### src/rtl/clock_divider_bank.sv
// Multi-channel programmable clock/tick divider with double-buffered settings.
// Settings take effect only at period boundaries, on sync, or while disabled.
module clock_divider_bank #(
    parameter int channels     = 4,
    parameter int divider_bits = 16
) (
    input  logic                           clk,
    input  logic                           resetn,
    input  logic [channels-1:0]            enable,
    input  logic [channels*divider_bits-1:0] period,
    input  logic [channels*divider_bits-1:0] high_time,
    input  logic                           load,
    input  logic                           sync,
    output logic [channels-1:0]            clk_out,
    output logic [channels-1:0]            tick,
    output logic [channels-1:0]            pending
);

    localparam int W = divider_bits;

    for (genvar i = 0; i < channels; i++) begin : g_ch
        logic [W-1:0] p_in;
        logic [W-1:0] h_in;
        logic [W-1:0] cnt_q;
        logic [W-1:0] cnt_d;
        logic [W-1:0] pa_q;
        logic [W-1:0] pa_d;
        logic [W-1:0] ha_q;
        logic [W-1:0] ha_d;
        logic [W-1:0] ps_q;
        logic [W-1:0] hs_q;
        logic         run_q;
        logic         pend_q;
        logic         pend_d;
        logic         clk_q;
        logic         tick_q;
        logic         wrap;
        logic         restart;

        assign p_in    = period[i*W +: W];
        assign h_in    = high_time[i*W +: W];
        assign wrap    = run_q && (cnt_q == pa_q);
        assign restart = sync && enable[i];

        // A load coinciding with a wrap or sync bypasses the shadow so the
        // new period starts with the new values; while disabled the shadow
        // is applied one cycle after capture.
        always_comb begin
            pa_d   = pa_q;
            ha_d   = ha_q;
            pend_d = pend_q;
            if (wrap || restart) begin
                pa_d   = load ? p_in : ps_q;
                ha_d   = load ? h_in : hs_q;
                pend_d = 1'b0;
            end else if (load) begin
                pend_d = 1'b1;
            end else if (!run_q && pend_q) begin
                pa_d   = ps_q;
                ha_d   = hs_q;
                pend_d = 1'b0;
            end
            if (!enable[i] || !run_q || wrap || restart) begin
                cnt_d = '0;
            end else begin
                cnt_d = cnt_q + W'(1);
            end
        end

        always_ff @(posedge clk or negedge resetn) begin
            if (!resetn) begin
                cnt_q  <= '0;
                pa_q   <= '0;
                ha_q   <= '0;
                ps_q   <= '0;
                hs_q   <= '0;
                run_q  <= 1'b0;
                pend_q <= 1'b0;
                clk_q  <= 1'b0;
                tick_q <= 1'b0;
            end else begin
                cnt_q  <= cnt_d;
                pa_q   <= pa_d;
                ha_q   <= ha_d;
                pend_q <= pend_d;
                run_q  <= enable[i];
                if (load) begin
                    ps_q <= p_in;
                    hs_q <= h_in;
                end
                clk_q  <= enable[i] && (cnt_d < ha_d);
                tick_q <= enable[i] && (cnt_d == pa_d);
            end
        end

        assign clk_out[i] = clk_q;
        assign tick[i]    = tick_q;
        assign pending[i] = pend_q;
    end

endmodule
### config.mk
export PLATFORM = ihp-sg13g2
export DESIGN_NAME = clock_divider_bank
export DESIGN_NICKNAME = d
export VERILOG_FILES = /design/src/rtl/clock_divider_bank.sv
export SDC_FILE = /design/constraint.sdc
export NUM_CORES = 1
export LEC_CHECK = 0
export BUFFER_PORTS_ARGS = -buffer_cell sg13g2_buf_1
export CORE_MARGIN = 22
export CORE_UTILIZATION = 60
export DETAILED_ROUTE_END_ITERATION = 8
export PLACE_DENSITY_LB_ADDON = 0.2
export SYNTH_ARGS = -nofsm -noshare
export SYNTH_HDL_FRONTEND = slang
export SYNTH_SLANG_ARGS = --single-unit
export TNS_END_PERCENT = 5
### constraint.sdc
create_clock -name clk -period 2.43 [get_ports clk]
set_input_delay 0.3645 -clock clk [delete_from_list [all_inputs] [get_ports clk]]
set_output_delay 0.3645 -clock clk [all_outputs]
set_load 0.02 [all_outputs]
### ihp-sg13g2_excerpts/config.mk
# Excerpt of ihp-sg13g2/config.mk
# A value set with ?= is a default, which the design's own settings replace.
export DONT_USE_CELLS += \
sg13g2_lgcp_1 \
sg13g2_sighold \
sg13g2_slgcp_1 \
sg13g2_dfrbp_2
export CORE_MARGIN ?= 17.5
export PLACE_DENSITY ?= 0.65
export MIN_ROUTING_LAYER    ?= Metal2
export MAX_ROUTING_LAYER    ?= Metal5
### ihp-sg13g2_excerpts/tech.lef
# Excerpt of ihp-sg13g2/lef/sg13g2_tech.lef
LAYER Metal2
  TYPE ROUTING ;
  DIRECTION VERTICAL ;
  PITCH 0.48 ;
  WIDTH 0.20 ;
END Metal2
LAYER Metal3
  TYPE ROUTING ;
  DIRECTION HORIZONTAL ;
  PITCH 0.42 ;
  WIDTH 0.20 ;
END Metal3
LAYER Metal4
  TYPE ROUTING ;
  DIRECTION VERTICAL ;
  PITCH 0.48 ;
  WIDTH 0.20 ;
END Metal4
LAYER Metal5
  TYPE ROUTING ;
  DIRECTION HORIZONTAL ;
  PITCH 0.42 ;
  WIDTH 0.20 ;
END Metal5
# Excerpt of ihp-sg13g2/lef/sg13g2_stdcell.lef
SITE CoreSite
  CLASS CORE ;
  SIZE 0.48 BY 3.78 ;
END CoreSite
### ihp-sg13g2_excerpts/setRC.tcl
# Excerpt of ihp-sg13g2/setRC.tcl
# Resistance in kohm and capacitance in pF, per um of wire. Final timing uses extracted values instead.
set_layer_rc -layer Metal2 -resistance 2.53519E-03 -capacitance 1.69121E-04
set_layer_rc -layer Metal3 -resistance 1.54329E-03 -capacitance 1.82832E-04
set_layer_rc -layer Metal4 -resistance 6.31424E-04 -capacitance 1.66454E-04
set_layer_rc -layer Metal5 -resistance 6.84051E-04 -capacitance 8.57431E-05
set_wire_rc -signal -resistance 2.07259E-03 -capacitance 1.73072E-04
set_wire_rc -clock -resistance 2.48603E-03 -capacitance 1.44812E-04
### ihp-sg13g2_excerpts/cells.lib
/* Parts of the Liberty data used for synthesis and timing (excerpt, values as in the source). It
   holds, for a selection of cell families, the type with the most total area after synthesis of run
   1. It also covers part of the worst setup path after layout of run 1. Some of that path's arcs
   have their delay table, with only the index points near the path's slews and loads. Of an arc's
   conditions, only those that set its delay on the path are kept. Further tables are examples, with
   their first few index points only. Other cells, attributes and tables are omitted. */
/* ihp-sg13g2/lib/sg13g2_stdcell_typ_1p20V_25C.lib */
library (sg13g2_stdcell_typ_1p20V_25C) {
  delay_model : table_lookup;
  capacitive_load_unit (1,pf);
  leakage_power_unit : "1pW";
  time_unit : "1ns";
  voltage_unit : "1V";
  nom_temperature : 25;
  nom_voltage : 1.2;
  operating_conditions (sg13g2_stdcell_typ_1p20V_25C) {
    process : 1;
    temperature : 25;
    voltage : 1.2;
  }
  lu_table_template (TIMING_DELAY_7x7ds1) {
    variable_1 : input_net_transition;
    variable_2 : total_output_net_capacitance;
  }
  power_lut_template (passive_POWER_7x1ds1) {
    variable_1 : input_transition_time;
  }
  cell (sg13g2_a22oi_1) {
    area : 10.8486;
    pin (Y) {
      direction : "output";
      function : "!((A1*A2)+(B1*B2))";
      timing () {
        related_pin : "B1";
        timing_sense : negative_unate;
        timing_type : combinational;
        when : "(A1 * !A2)";
        cell_fall (TIMING_DELAY_7x7ds1) {
          index_1 ("0.0966, 0.174, 0.3294");
          index_2 ("0.001, 0.0234, 0.039");
          values ( \
            "0.0650739, 0.169775, 0.234439", \
            "0.0807496, 0.201356, 0.269038", \
            "0.101953, 0.253105, 0.329126" \
          );
        }
      }
    }
    pin (A1) {
      direction : "input";
      capacitance : 0.00310361;
    }
    pin (A2) {
      direction : "input";
      capacitance : 0.00309569;
    }
    pin (B1) {
      direction : "input";
      capacitance : 0.00303787;
    }
    pin (B2) {
      direction : "input";
      capacitance : 0.00301539;
    }
  }
  cell (sg13g2_buf_4) {
    area : 14.5152;
    pin (X) {
      direction : "output";
      function : "A";
      timing () {
        related_pin : "A";
        timing_sense : positive_unate;
        timing_type : combinational;
        cell_fall (TIMING_DELAY_7x7ds1) {
          index_1 ("0.0186, 0.0966");
          index_2 ("0.001, 0.0936");
          values ( \
            "0.0624446, 0.126646", \
            "0.0998451, 0.165055" \
          );
        }
      }
    }
    pin (A) {
      direction : "input";
      capacitance : 0.00370215;
    }
  }
  cell (sg13g2_dfrbpq_1) {
    area : 48.9888;
    cell_leakage_power : 510.516;
    pin (Q) {
      direction : "output";
      function : "IQ";
      timing () {
        related_pin : "CLK";
        timing_sense : non_unate;
        timing_type : rising_edge;
        cell_rise (TIMING_DELAY_7x7ds1) {
          index_1 ("0.0186, 0.0966, 0.174");
          index_2 ("0.0234, 0.039, 0.0648");
          values ( \
            "0.221556, 0.264872, 0.336742", \
            "0.259702, 0.303134, 0.374646", \
            "0.28525, 0.328671, 0.400172" \
          );
        }
      }
    }
    pin (CLK) {
      direction : "input";
      capacitance : 0.00276968;
      internal_power () {
        rise_power (passive_POWER_7x1ds1) {
          index_1 ("0.0186, 0.0966");
          values ( \
            "0.0110468, 0.0106605" \
          );
        }
      }
    }
    pin (D) {
      direction : "input";
      capacitance : 0.00141962;
    }
    pin (RESET_B) {
      direction : "input";
      capacitance : 0.00508666;
    }
    ff (IQ,IQN) {
      clear : "RESET_B'";
      clocked_on : "CLK";
      next_state : "D";
    }
  }
  cell (sg13g2_mux2_1) {
    area : 18.144;
    cell_leakage_power : 246.339;
    pin (X) {
      direction : "output";
      function : "(!S*A0)+(S*A1)";
      timing () {
        related_pin : "S";
        timing_sense : negative_unate;
        timing_type : combinational;
        when : "(A0 * !A1)";
        cell_fall (TIMING_DELAY_7x7ds1) {
          index_1 ("0.0186, 0.0966, 0.174");
          index_2 ("0.001, 0.0234");
          values ( \
            "0.138607, 0.204684", \
            "0.171992, 0.237997", \
            "0.193266, 0.259153" \
          );
        }
      }
    }
    pin (A0) {
      direction : "input";
      capacitance : 0.00278055;
    }
    pin (A1) {
      direction : "input";
      capacitance : 0.00288461;
    }
    pin (S) {
      direction : "input";
      capacitance : 0.00505031;
    }
  }
  cell (sg13g2_nand4_1) {
    area : 10.8864;
    pin (Y) {
      direction : "output";
      function : "!(A*B*C*D)";
      timing () {
        related_pin : "B";
        timing_sense : negative_unate;
        timing_type : combinational;
        cell_fall (TIMING_DELAY_7x7ds1) {
          index_1 ("0.174, 0.3294, 0.6408");
          index_2 ("0.001, 0.0234");
          values ( \
            "0.115536, 0.311595", \
            "0.142168, 0.366828", \
            "0.179651, 0.458491" \
          );
        }
      }
    }
    pin (A) {
      direction : "input";
      capacitance : 0.00287103;
    }
    pin (B) {
      direction : "input";
      capacitance : 0.00301034;
    }
    pin (C) {
      direction : "input";
      capacitance : 0.00302907;
    }
    pin (D) {
      direction : "input";
      capacitance : 0.00299934;
    }
  }
  cell (sg13g2_nor2_1) {
    area : 7.2576;
    cell_leakage_power : 82.9235;
    pin (Y) {
      direction : "output";
      function : "!(A+B)";
    }
    pin (A) {
      direction : "input";
      capacitance : 0.00304068;
    }
    pin (B) {
      direction : "input";
      capacitance : 0.00291906;
    }
  }
  cell (sg13g2_nor3_2) {
    area : 16.3296;
    pin (Y) {
      direction : "output";
      function : "!(A+B+C)";
      timing () {
        related_pin : "C";
        timing_sense : negative_unate;
        timing_type : combinational;
        cell_rise (TIMING_DELAY_7x7ds1) {
          index_1 ("0.174, 0.3294");
          index_2 ("0.001, 0.0468, 0.078");
          values ( \
            "0.0837911, 0.313448, 0.451341", \
            "0.103388, 0.372808, 0.514885" \
          );
        }
      }
    }
    pin (A) {
      direction : "input";
      capacitance : 0.00575969;
    }
    pin (B) {
      direction : "input";
      capacitance : 0.0057518;
    }
    pin (C) {
      direction : "input";
      capacitance : 0.00557185;
    }
  }
  cell (sg13g2_or4_1) {
    area : 14.5152;
    pin (X) {
      direction : "output";
      function : "(A+B+C+D)";
      timing () {
        related_pin : "B";
        timing_sense : positive_unate;
        timing_type : combinational;
        cell_fall (TIMING_DELAY_7x7ds1) {
          index_1 ("0.0966, 0.174");
          index_2 ("0.001, 0.0234");
          values ( \
            "0.207851, 0.294941", \
            "0.227657, 0.315357" \
          );
        }
      }
    }
    pin (A) {
      direction : "input";
      capacitance : 0.00258785;
    }
    pin (B) {
      direction : "input";
      capacitance : 0.00249715;
    }
    pin (C) {
      direction : "input";
      capacitance : 0.00246439;
    }
    pin (D) {
      direction : "input";
      capacitance : 0.00238229;
    }
  }
  cell (sg13g2_xnor2_1) {
    area : 14.5152;
    cell_leakage_power : 194.767;
    pin (Y) {
      direction : "output";
      function : "!(A^B)";
    }
    pin (A) {
      direction : "input";
      capacitance : 0.00562179;
    }
    pin (B) {
      direction : "input";
      capacitance : 0.00508831;
    }
  }
}
# Cells and area after synthesis of run 1, for the excerpt's cell types
# synth_cell_usage
lib_cell	n	total_area_um2
dfrbpq_1	336	16460.2
mux2_1	379	6876.6
xnor2_1	106	1538.6
nor2_1	98	711.2
buf_4	32	464.5
nand4_1	36	391.9
a22oi_1	25	271.2
nor3_2	3	49.0
or4_1	2	29.0
types not in the excerpt (27)	670	6569.9
total	1687	33362.2

# Slew, load and delay along the final worst setup path of run 1
# With extracted wires. A load is pins plus wire; the timer also models wire resistance, so a delay can differ from the table's value at that load.
# layout_path_start
path_type	reg2reg
launch_clock_arrival_ns	0.3182
# layout_arcs
lib_cell	arc	edges	wire_delay_in_ns	in_slew_ns	fanout	output_load_pF	cell_delay_ns	out_arrival_ns
dfrbpq_1	CLK->Q	rise->rise	0.0000	0.0266	6	0.0342	0.2553	0.5735
xnor2_1	A->Y	rise->rise	0.0005	0.1442	1	0.0146	0.1794	0.7535
nand4_1	A->Y	rise->fall	0.0003	0.1525	1	0.0122	0.1948	0.9486
nor3_2	C->Y	fall->rise	0.0002	0.1762	2	0.0116	0.1372	1.0859
a22oi_1	B1->Y	rise->fall	0.0001	0.1246	1	0.0074	0.1022	1.1883
buf_4	A->X	fall->fall	0.0001	0.0781	5	0.0326	0.1127	1.3011
buf_4	A->X	fall->fall	0.0012	0.0398	7	0.0445	0.1025	1.4048
mux2_1	S->X	fall->rise	0.0002	0.0478	2	0.0092	0.1534	1.5584
mux2_1	S->X	rise->fall	0.0001	0.0534	1	0.0056	0.1669	1.7254
nor4_1	D->Y	fall->rise	0.0001	0.0426	1	0.0155	0.2535	1.9790
nand4_1	B->Y	rise->fall	0.0004	0.3070	1	0.0048	0.1755	2.1549
or4_1	B->X	fall->fall	0.0000	0.1228	1	0.0035	0.2242	2.3791
nor3_1	A->Y	fall->rise	0.0000	0.0433	1	0.0026	0.0992	2.4783
# layout_path_end
t_arrival_ns	2.4783
required_ns	2.6213
path_slack_ns	0.1430

==> impl_metrics.env, run 1 <==
export IMPL_holdPathStages=1
export IMPL_start_kind="flip-flop"
export IMPL_rsz0062_at_grt="yes"
export IMPL_ctsHoldBuffers=0
export IMPL_status="complete, no violations"
export IMPL_synthesis_area_sq_um=33400
export IMPL_tapCellCount=0
export IMPL_yosysSeqAreaShare_pct=49.3
export IMPL_crit_type="flip-flop to flip-flop"
export IMPL_worst_r2r_cell_count=12
export IMPL_grt_usage_pct=10.1
export IMPL_syn_area_per_cell_sq_um=19.8
export IMPL_clk_path_buf_depth=3
export IMPL_cts_tree="done"
export IMPL_pin_count=148
export IMPL_dr_total_vias=12400
export IMPL_hold_worst_slack_ns=0.220
export IMPL_synth_ff_type="dfrbpq_1"
export IMPL_dr_pass1_iters=4
export IMPL_initial_core_util_pct=60.4
export IMPL_drive_above_1_share_pct=6.25
export IMPL_via_per_inst=6.52
export IMPL_numCtsBuffers=51
export IMPL_worstPathArrival_ns=2.48
export IMPL_die_y_um=280
export IMPL_synthDominantCellAreaShare_pct=49.3
export IMPL_rows=62
export IMPL_syn_nets=1823
export IMPL_clk_pin_slew_ns=0.03
export IMPL_gp_congestion=0.502
export IMPL_place_hpwl_um=47900
export IMPL_grt_pass1_vias=13500
export IMPL_n_antenna_cell=0
export IMPL_antenna_found_initial=0
export IMPL_synth_cell_types=36
export IMPL_max_vdd_ir_drop_v=0.00798
export IMPL_synthTopCellsByCount="mux2_1, dfrbpq_1, xnor2_1"
export IMPL_nets=2035
export IMPL_min_path_type="input port to flip-flop"
export IMPL_maxCapViolCount=0
export IMPL_core_area_sq_um=55200
export IMPL_endpoint_kind="flip-flop"
export IMPL_p_leak_nw=1430
export IMPL_yosys_area_top_type="dfrbpq_1"
export IMPL_area_growth_syn_to_layout_pct=9.53
export IMPL_clock_latency_ns=0.32
export IMPL_final_min_clock_period_ns=2.29
export IMPL_drc=0
export IMPL_die_area_sq_um=78300
export IMPL_htree_levels=3
export IMPL_power_density_nw_per_um2=414
export IMPL_hold_viol_final=0
export IMPL_skew_ns=0.00719
export IMPL_ys_ff_latch=336
export IMPL_post_route_period_util_pct=94.1
export IMPL_grt_pass1_wl_um=94000
export IMPL_wl_um=60900
export IMPL_yosysWarningCount=1
export IMPL_required_ns=2.62
export IMPL_slew_headroom_pct=86.0
export IMPL_clock_sinks=336
export IMPL_syn_inst=1687
export IMPL_critical_path_max_fanout=7
export IMPL_finalMaxSlewViolations=0
export IMPL_numPortBuffers=147
export IMPL_max_freq_mhz=437
export IMPL_cts_root_buf="buf_8"
export IMPL_tightest_slew_ns=0.351
export IMPL_setup_violations=0
export IMPL_power_w=0.0151
export IMPL_synth_most_common_cell="mux2_1"
export IMPL_synth_top_cells_by_area="dfrbpq_1, mux2_1, xnor2_1, xor2_1, nor2_1"
export IMPL_drv_fanout=0
export IMPL_grt_max_degree=9
export IMPL_overflow=0
export IMPL_die_x_um=280
export IMPL_antenna_left=0
export IMPL_drt_iter0_markers=542
export IMPL_wire_per_inst_um=32.0
area by class of cell:
class / count / area (sq um)
Fill cell: 2522 / 18700
Timing Repair Buffer: 329 / 2570
Inverter: 62 / 337
Clock buffer: 57 / 2390
Multi-Input combinational cell: 1119 / 14800
Sequential cell: 336 / 16500
sequential cells by signal, summed over array words and instances, names as in the netlist:
register,cells
g_ch.tick_q,4
g_ch.cnt_q,64
g_ch.run_q,4
g_ch.ha_q,64
g_ch.ps_q,64
g_ch.pa_q,64
g_ch.hs_q,64
g_ch.pend_q,4
g_ch.clk_q,4
layout by cell type, fill, tap and decap left out, types with 14 or more instances in the layout:
cell      count
mux2_1      379
dfrbpq_1    336
buf_1       287
xnor2_1     106
nor2_1       98
xor2_1       87
nand2_1      73
inv_1        62
o21ai_1      52
buf_16       48
a21oi_1      44
nand3_1      37
nand4_1      36
buf_2        30
nor3_1       27
nand2b_1     26
a22oi_1      25
and2_1       19
or2_1        16
buf_8        14
final timing paths:
| path | start | endpoint | slack [ns] |
|---|---|---|---|
| max | g_ch[1].cnt_q[7]$_DFF_PN0_ | g_ch[1].tick_q$_DFF_PN0_ | 0.14 |
| min | enable[3] | g_ch[3].run_q$_DFF_PN0_ | 0.22 |
| max reg2reg | g_ch[1].cnt_q[7]$_DFF_PN0_ | g_ch[1].tick_q$_DFF_PN0_ | 0.14 |
| min reg2reg | g_ch[0].hs_q[5]$_DFF_PN0_ | g_ch[0].hs_q[5]$_DFF_PN0_ | 0.33 |
| max in group asynchronous | resetn | g_ch[1].hs_q[7]$_DFF_PN0_ | 1.26 |
| min in group asynchronous | resetn | g_ch[0].hs_q[12]$_DFF_PN0_ | 0.65 |
through the flow:
stage	setup WS, ns	instance area, sq um	setup TNS [ns]	instances	util (%)
3_3_place_gp	0.120	34100	0	1843	61.7
4_1_cts	0.0986	36500	0	1900	66.1
2_1_floorplan	0.468	33400	0	1687	-
6_report	0.143	36500	0	1903	66.2
5_1_grt	-0.00491	36500	-0.00491	1903	66.2
3_5_place_dp	0.0896	34100	0	1843	61.7
critical path, cell delays in order (launching register included):
cell	delay (ns)
dfrbpq_1	0.26
xnor2_1	0.18
nand4_1	0.19
nor3_2	0.14
a22oi_1	0.10
buf_4	0.11
buf_4	0.10
mux2_1	0.15
mux2_1	0.17
nor4_1	0.25
nand4_1	0.18
or4_1	0.22
nor3_1	0.10
routing by layer:
metal / GRT usage [%] / wire (um) / vias to the layer above
Metal5: 0 / 0 / -
Metal4: 0.0111 / 916 / 0
Metal3: 16.0 / 26900 / 179
Metal2: 25.5 / 33100 / 5789
Metal1: - / - / 6442
repair_timing:
action                                  CTS  global route
endpoints found under the setup margin    0             4
setup buffers                             0             3
gates resized for setup                   0             5
cells by family after synthesis:
| kind of cell | Yosys count | synth area share, % |
|---|---|---|
| muxes | 379 | 20.6 |
| buffers and inverters | 232 | 6.43 |
| xor gates and xnor gates | 193 | 8.40 |
| AOI/OAI and AO/OA | 140 | 4.19 |
| and+or+nand+nor | 407 | 11.0 |
| DFF | 336 | 49.3 |
report_power, final:
part | total, W | internal [W] | switching, W
registers | 0.00847 | 0.00823 | 0.000240
logic | 0.00187 | 0.000989 | 0.000883
clock network | 0.00477 | 0.00312 | 0.00164
total | 0.0151 | 0.0123 | 0.00276
Power figures use the tool's default switching activity.
==> inputs of run 2 (changes only) <==
--- a/config.mk
+++ b/config.mk
@@ -10,6 +10,7 @@
 export CORE_UTILIZATION = 60
 export DETAILED_ROUTE_END_ITERATION = 8
 export PLACE_DENSITY_LB_ADDON = 0.2
+export RECOVER_POWER = 50
 export SYNTH_ARGS = -nofsm -noshare
 export SYNTH_HDL_FRONTEND = slang
 export SYNTH_SLANG_ARGS = --single-unit
==> impl_metrics.env, run 2 (same netlist as run 1, synthesis figures left out) <==
export IMPL_status="complete, no violations"
export IMPL_hold_worst_slack_ns=0.225
export IMPL_numPortBuffers=147
export IMPL_core_area_sq_um=55200
export IMPL_final_common_cell="mux2_1"
export IMPL_grt_pass1_vias=13500
export IMPL_post_route_period_util_pct=94.4
export IMPL_drive_above_1_share_pct=5.25
export IMPL_max_freq_mhz=436
export IMPL_die_area_sq_um=78300
export IMPL_slowest_delay_ns=0.26
export IMPL_critical_path_max_fanout=7
export IMPL_dp_cells=1843
export IMPL_clk_path_buf_depth=3
export IMPL_area_growth_syn_to_layout_pct=9.35
export IMPL_rows=62
export IMPL_grt_pass1_wl_um=94000
export IMPL_rsz0062_at_grt="yes"
export IMPL_drt_iter0_markers=555
export IMPL_metal2_usage_pct=25.5
export IMPL_path_delay_family="simple AND/OR/NAND/NOR gates"
export IMPL_clock_sinks=336
export IMPL_initial_core_util_pct=60.4
export IMPL_wl_metal3_um=26700
export IMPL_gp_congestion=0.502
export IMPL_htree_levels=3
export IMPL_cts_root_buf="buf_8"
export IMPL_maxCapViolCount=0
export IMPL_metal4_length_um=918
export IMPL_critical_path_buf_inv_count=2
export IMPL_grt_usage_pct=10.1
export IMPL_skew_ns=0.00703
export IMPL_tapCellCount=0
export IMPL_setup_violations=0
export IMPL_wl_um=60800
export IMPL_busiest_layer="Metal2"
export IMPL_overflow=0
export IMPL_crit_chain="xnor2_1 > nand4_1 > nor3_2 > a22oi_1 > buf_4 > buf_4 > mux2_1 > mux2_1 > nor4_1 > nand4_1 > or4_1 > nor3_1"
export IMPL_clk_pin_slew_ns=0.03
export IMPL_p_leak_nw=1430
export IMPL_n_antenna_cell=0
export IMPL_pin_count=148
export IMPL_use_metal3_pct=16.0
export IMPL_finalInstanceArea_sq_um=36500
export IMPL_stdcell_count=1903
export IMPL_clock_latency_ns=0.32
export IMPL_grtUsagemetal4_pct=0.0111
export IMPL_hold_viol_final=0
export IMPL_wl_metal2_um=33200
export IMPL_tightest_slew_ns=0.326
export IMPL_grt_max_degree=9
export IMPL_dr_pass1_iters=5
export IMPL_dr_total_vias=12400
export IMPL_layout_common_cells="mux2_1, dfrbpq_1, buf_1"
export IMPL_finalMaxSlewViolations=0
export IMPL_slew_headroom_pct=87.0
export IMPL_endpoint_kind="flip-flop"
export IMPL_place_hpwl_um=47900
export IMPL_numCtsBuffers=51
export IMPL_via_per_inst=6.52
export IMPL_required_ns=2.62
export IMPL_final_min_clock_period_ns=2.29
export IMPL_cts_tree="done"
export IMPL_nets=2035
export IMPL_cpMaxStageDelayCell="dfrbpq_1"
export IMPL_placed_cell_area_sq_um=34100
export IMPL_finish_utilization_pct=66.1
export IMPL_drc=0
export IMPL_tns_ns=0
export IMPL_start_kind="flip-flop"
export IMPL_min_path_type="input port to flip-flop"
export IMPL_antenna_found_initial=0
export IMPL_wire_per_inst_um=32.0
export IMPL_die_y_um=280
export IMPL_worstPathArrival_ns=2.49
export IMPL_die_x_um=280
export IMPL_crit_type="flip-flop to flip-flop"
export IMPL_drv_fanout=0
export IMPL_max_vdd_ir_drop_v=0.00822
export IMPL_antenna_left=0
export IMPL_power_density_nw_per_um2=414
-- run 2: cell count changes in the layout (fill, tap and decap cells not counted) --
cell   before  now
buf_4       7    5
buf_2      30   14
buf_8      14   13
buf_1     287  306
-- run 2: what timing repair did --
item,in CTS,in global routing
endpoints found under the setup margin,0,4
hold buffers,0,0
gates resized for setup,0,5
setup buffers,0,3
-- run 2: final timing paths --
kind,from,to,depth (start not counted),slack [ns]
max,g_ch[1].cnt_q[7]$_DFF_PN0_,g_ch[1].tick_q$_DFF_PN0_,12,0.14
min,enable[3],g_ch[3].run_q$_DFF_PN0_,1,0.23
max reg2reg,g_ch[1].cnt_q[7]$_DFF_PN0_,g_ch[1].tick_q$_DFF_PN0_,12,0.14
min reg2reg,g_ch[0].hs_q[5]$_DFF_PN0_,g_ch[0].hs_q[5]$_DFF_PN0_,1,0.33
max in group asynchronous,resetn,g_ch[1].hs_q[10]$_DFF_PN0_,4,1.11
min in group asynchronous,resetn,g_ch[0].hs_q[12]$_DFF_PN0_,2,0.66
-- run 2: through the flow --
step | setup slack (ns) | power, W
global route | -0.00491 | 0.0155
finish | 0.135 | 0.0151
global placement | 0.120 | 0.0103
detailed placement | 0.0896 | 0.0104
CTS | 0.0986 | 0.0151
floorplan | 0.468 | 0.00988
-- run 2: final cells by class --
class | count | area, sq um
Sequential cell | 336 | 16500
Timing Repair Buffer | 329 | 2510
Inverter | 62 | 337
Fill cell | 2536 | 18800
Clock buffer | 57 | 2390
Multi-Input combinational cell | 1119 | 14800
-- run 2: metal layers --
layer	part of all wire, %	vias up
Metal1	-	6442
Metal2	55	5777
Metal3	44	181
Metal4	1.5	2
Metal5	0.020	-
-- run 2: worst reg2reg max path, stage by stage, from the launching register on --
cell and delay [ns]:
dfrbpq_1 0.26, xnor2_1 0.18, nand4_1 0.19, nor3_2 0.14, a22oi_1 0.10, buf_4 0.11
buf_4 0.10, mux2_1 0.15, mux2_1 0.17, nor4_1 0.26, nand4_1 0.18, or4_1 0.22
nor3_1 0.10
-- run 2: report_power, final --
group	total, W	internal [W]	switching [W]
logic	0.00187	0.000984	0.000882
clock network	0.00476	0.00312	0.00164
registers	0.00847	0.00823	0.000240
==> inputs of run 3 (changes only) <==
--- a/config.mk
+++ b/config.mk
@@ -11,6 +11,8 @@
 export DETAILED_ROUTE_END_ITERATION = 8
 export PLACE_DENSITY_LB_ADDON = 0.2
 export RECOVER_POWER = 50
+export REMOVE_ABC_BUFFERS = 1
+export SLEW_MARGIN = 20
 export SYNTH_ARGS = -nofsm -noshare
 export SYNTH_HDL_FRONTEND = slang
 export SYNTH_SLANG_ARGS = --single-unit
==> impl_metrics.env, run 3 (same netlist as run 1, synthesis figures left out) <==
export IMPL_status="complete, no violations"
export IMPL_final_min_clock_period_ns=2.26
export IMPL_htree_levels=3
export IMPL_worstPathArrival_ns=2.46
export IMPL_crit_chain="xor2_1 > nor4_2 > nand4_1 > o21ai_1 > buf_4 > buf_2 > buf_1 > mux2_1 > xnor2_1 > nand3_1 > nor4_2 > nor3_1"
export IMPL_numPortBuffers=147
export IMPL_layout_common_cells="mux2_1, dfrbpq_1, buf_1"
export IMPL_slew_headroom_pct=88.4
export IMPL_antenna_found_initial=0
export IMPL_n_antenna_cell=0
export IMPL_final_common_cell="mux2_1"
export IMPL_grt_pass1_wl_um=93000
export IMPL_tapCellCount=0
export IMPL_clk_pin_slew_ns=0.03
export IMPL_dr_pass1_iters=5
export IMPL_drv_fanout=0
export IMPL_hold_worst_slack_ns=0.237
export IMPL_critical_path_max_fanout=8
export IMPL_p_sw_share_pct=18.1
export IMPL_crit_type="flip-flop to flip-flop"
export IMPL_fillers=2563
export IMPL_die_area_sq_um=78300
export IMPL_clock_latency_ns=0.32
export IMPL_rsz0062_at_grt="no"
export IMPL_cts_tree="done"
export IMPL_min_path_type="input port to flip-flop"
export IMPL_finalMaxSlewViolations=0
export IMPL_antenna_left=0
export IMPL_gp_congestion=0.500
export IMPL_placed_cell_area_sq_um=34100
export IMPL_wl_um=59200
export IMPL_grt_pass1_vias=13500
export IMPL_skew_ns=0.0120
export IMPL_cpMostUsedCell="nor4_2"
export IMPL_max_vdd_ir_drop_v=0.00698
export IMPL_via_per_inst=6.57
export IMPL_tns_ns=0
export IMPL_overflow=0
export IMPL_initial_core_util_pct=60.4
export IMPL_intPower_w=0.0123
export IMPL_rows=62
export IMPL_clkPwrFrac_pct=31.5
export IMPL_grt_usage_pct=9.95
export IMPL_setup_violations=0
export IMPL_start_kind="flip-flop"
export IMPL_numCtsBuffers=51
export IMPL_drt_iter0_markers=574
export IMPL_power_density_nw_per_um2=413
export IMPL_maxCapViolCount=0
export IMPL_switchingPower_w=0.00273
export IMPL_cpMaxStageDelayCell="dfrbpq_1"
export IMPL_die_y_um=280
export IMPL_grt_max_degree=9
export IMPL_max_freq_mhz=443
export IMPL_drc=0
export IMPL_clk_path_buf_depth=3
export IMPL_place_hpwl_um=46600
export IMPL_hold_viol_final=0
export IMPL_stdcell_count=1901
export IMPL_p_leak_nw=1430
export IMPL_required_ns=2.63
export IMPL_pin_count=148
export IMPL_endpoint_kind="flip-flop"
export IMPL_dp_cells=1844
export IMPL_wire_per_inst_um=31.2
export IMPL_finalInstanceArea_sq_um=36500
export IMPL_drive_above_1_share_pct=5.58
export IMPL_seqPwrFrac_pct=56.2
export IMPL_nets=2033
export IMPL_die_x_um=280
export IMPL_dr_total_vias=12500
export IMPL_slowest_delay_ns=0.27
export IMPL_combinationalPowerShare_pct=12.3
export IMPL_area_growth_syn_to_layout_pct=9.31
export IMPL_ctsHoldBuffers=0
export IMPL_cts_root_buf="buf_8"
export IMPL_post_route_period_util_pct=92.9
export IMPL_clock_sinks=336
export IMPL_core_area_sq_um=55200
export IMPL_tightest_slew_ns=0.292
-- run 3: layout make-up --
cell class / count / area [sq um] / share of cell area (%)
repair buffers: 327 / 2480 / 6.81
inverters: 62 / 337 / 0.925
clock buffers: 57 / 2390 / 6.55
multi-input cells: 1119 / 14800 / 40.6
flip-flops and latches: 336 / 16500 / 45.1
-- run 3: layer usage --
metal | vias to the layer above | routed length, um | track usage, %
Metal5 | - | 15 | 0
Metal4 | 2 | 1200 | 0.0222
Metal2 | 5837 | 32600 | 25.4
Metal1 | 6446 | - | -
Metal3 | 204 | 25500 | 15.4
-- run 3: final timing paths --
check | endpoint | slack (ns) | cells past startpoint | start
max | g_ch[3].clk_q$_DFF_PN0_ | 0.17 | 12 | g_ch[3].cnt_q[0]$_DFF_PN0_
min | g_ch[2].run_q$_DFF_PN0_ | 0.24 | 1 | enable[2]
max reg2reg | g_ch[3].clk_q$_DFF_PN0_ | 0.17 | 12 | g_ch[3].cnt_q[0]$_DFF_PN0_
min reg2reg | g_ch[1].hs_q[3]$_DFF_PN0_ | 0.32 | 2 | g_ch[1].hs_q[3]$_DFF_PN0_
max in group asynchronous | g_ch[3].ps_q[0]$_DFF_PN0_ | 1.15 | 4 | resetn
min in group asynchronous | g_ch[0].hs_q[6]$_DFF_PN0_ | 0.53 | 2 | resetn
-- run 3: power by group through the flow --
stage / Clock, W / Combinational [W] / Sequential (W)
6_report: 0.00475 / 0.00185 / 0.00847
5_1_grt: 0.00497 / 0.00202 / 0.00852
4_1_cts: 0.00478 / 0.00185 / 0.00848
3_5_place_dp: 0 / 0.00183 / 0.00853
3_3_place_gp: 0 / 0.00180 / 0.00852
2_1_floorplan: 0 / 0.00134 / 0.00844
-- run 3: critical path: cells and delay by family (launching register included) --
| family | cells | cell delay (ns) |
|---|---|---|
| xor gates and xnor gates | 2 | 0.23 |
| and+or+nand+nor | 5 | 0.77 |
| AOI/OAI and AO/OA | 1 | 0.16 |
| DFF | 1 | 0.27 |
| muxes | 1 | 0.22 |
| buffers and inverters | 3 | 0.49 |
-- run 3: through the flow --
| stage | utilization (%) | setup slack, ns | power (W) |
|---|---|---|---|
| finish | 66.0 | 0.172 | 0.0151 |
| CTS | 66.0 | 0.105 | 0.0151 |
| global placement | 61.7 | 0.0725 | 0.0103 |
| floorplan | - | -0.904 | 0.00979 |
| detailed placement | 61.7 | 0.0730 | 0.0104 |
| global route | 66.0 | 0.00587 | 0.0155 |
-- run 3: repair_timing --
action                     4_1_cts  5_1_grt
setup endpoints to repair        0        6
setup buffers                    0        0
gates resized for setup          0        8
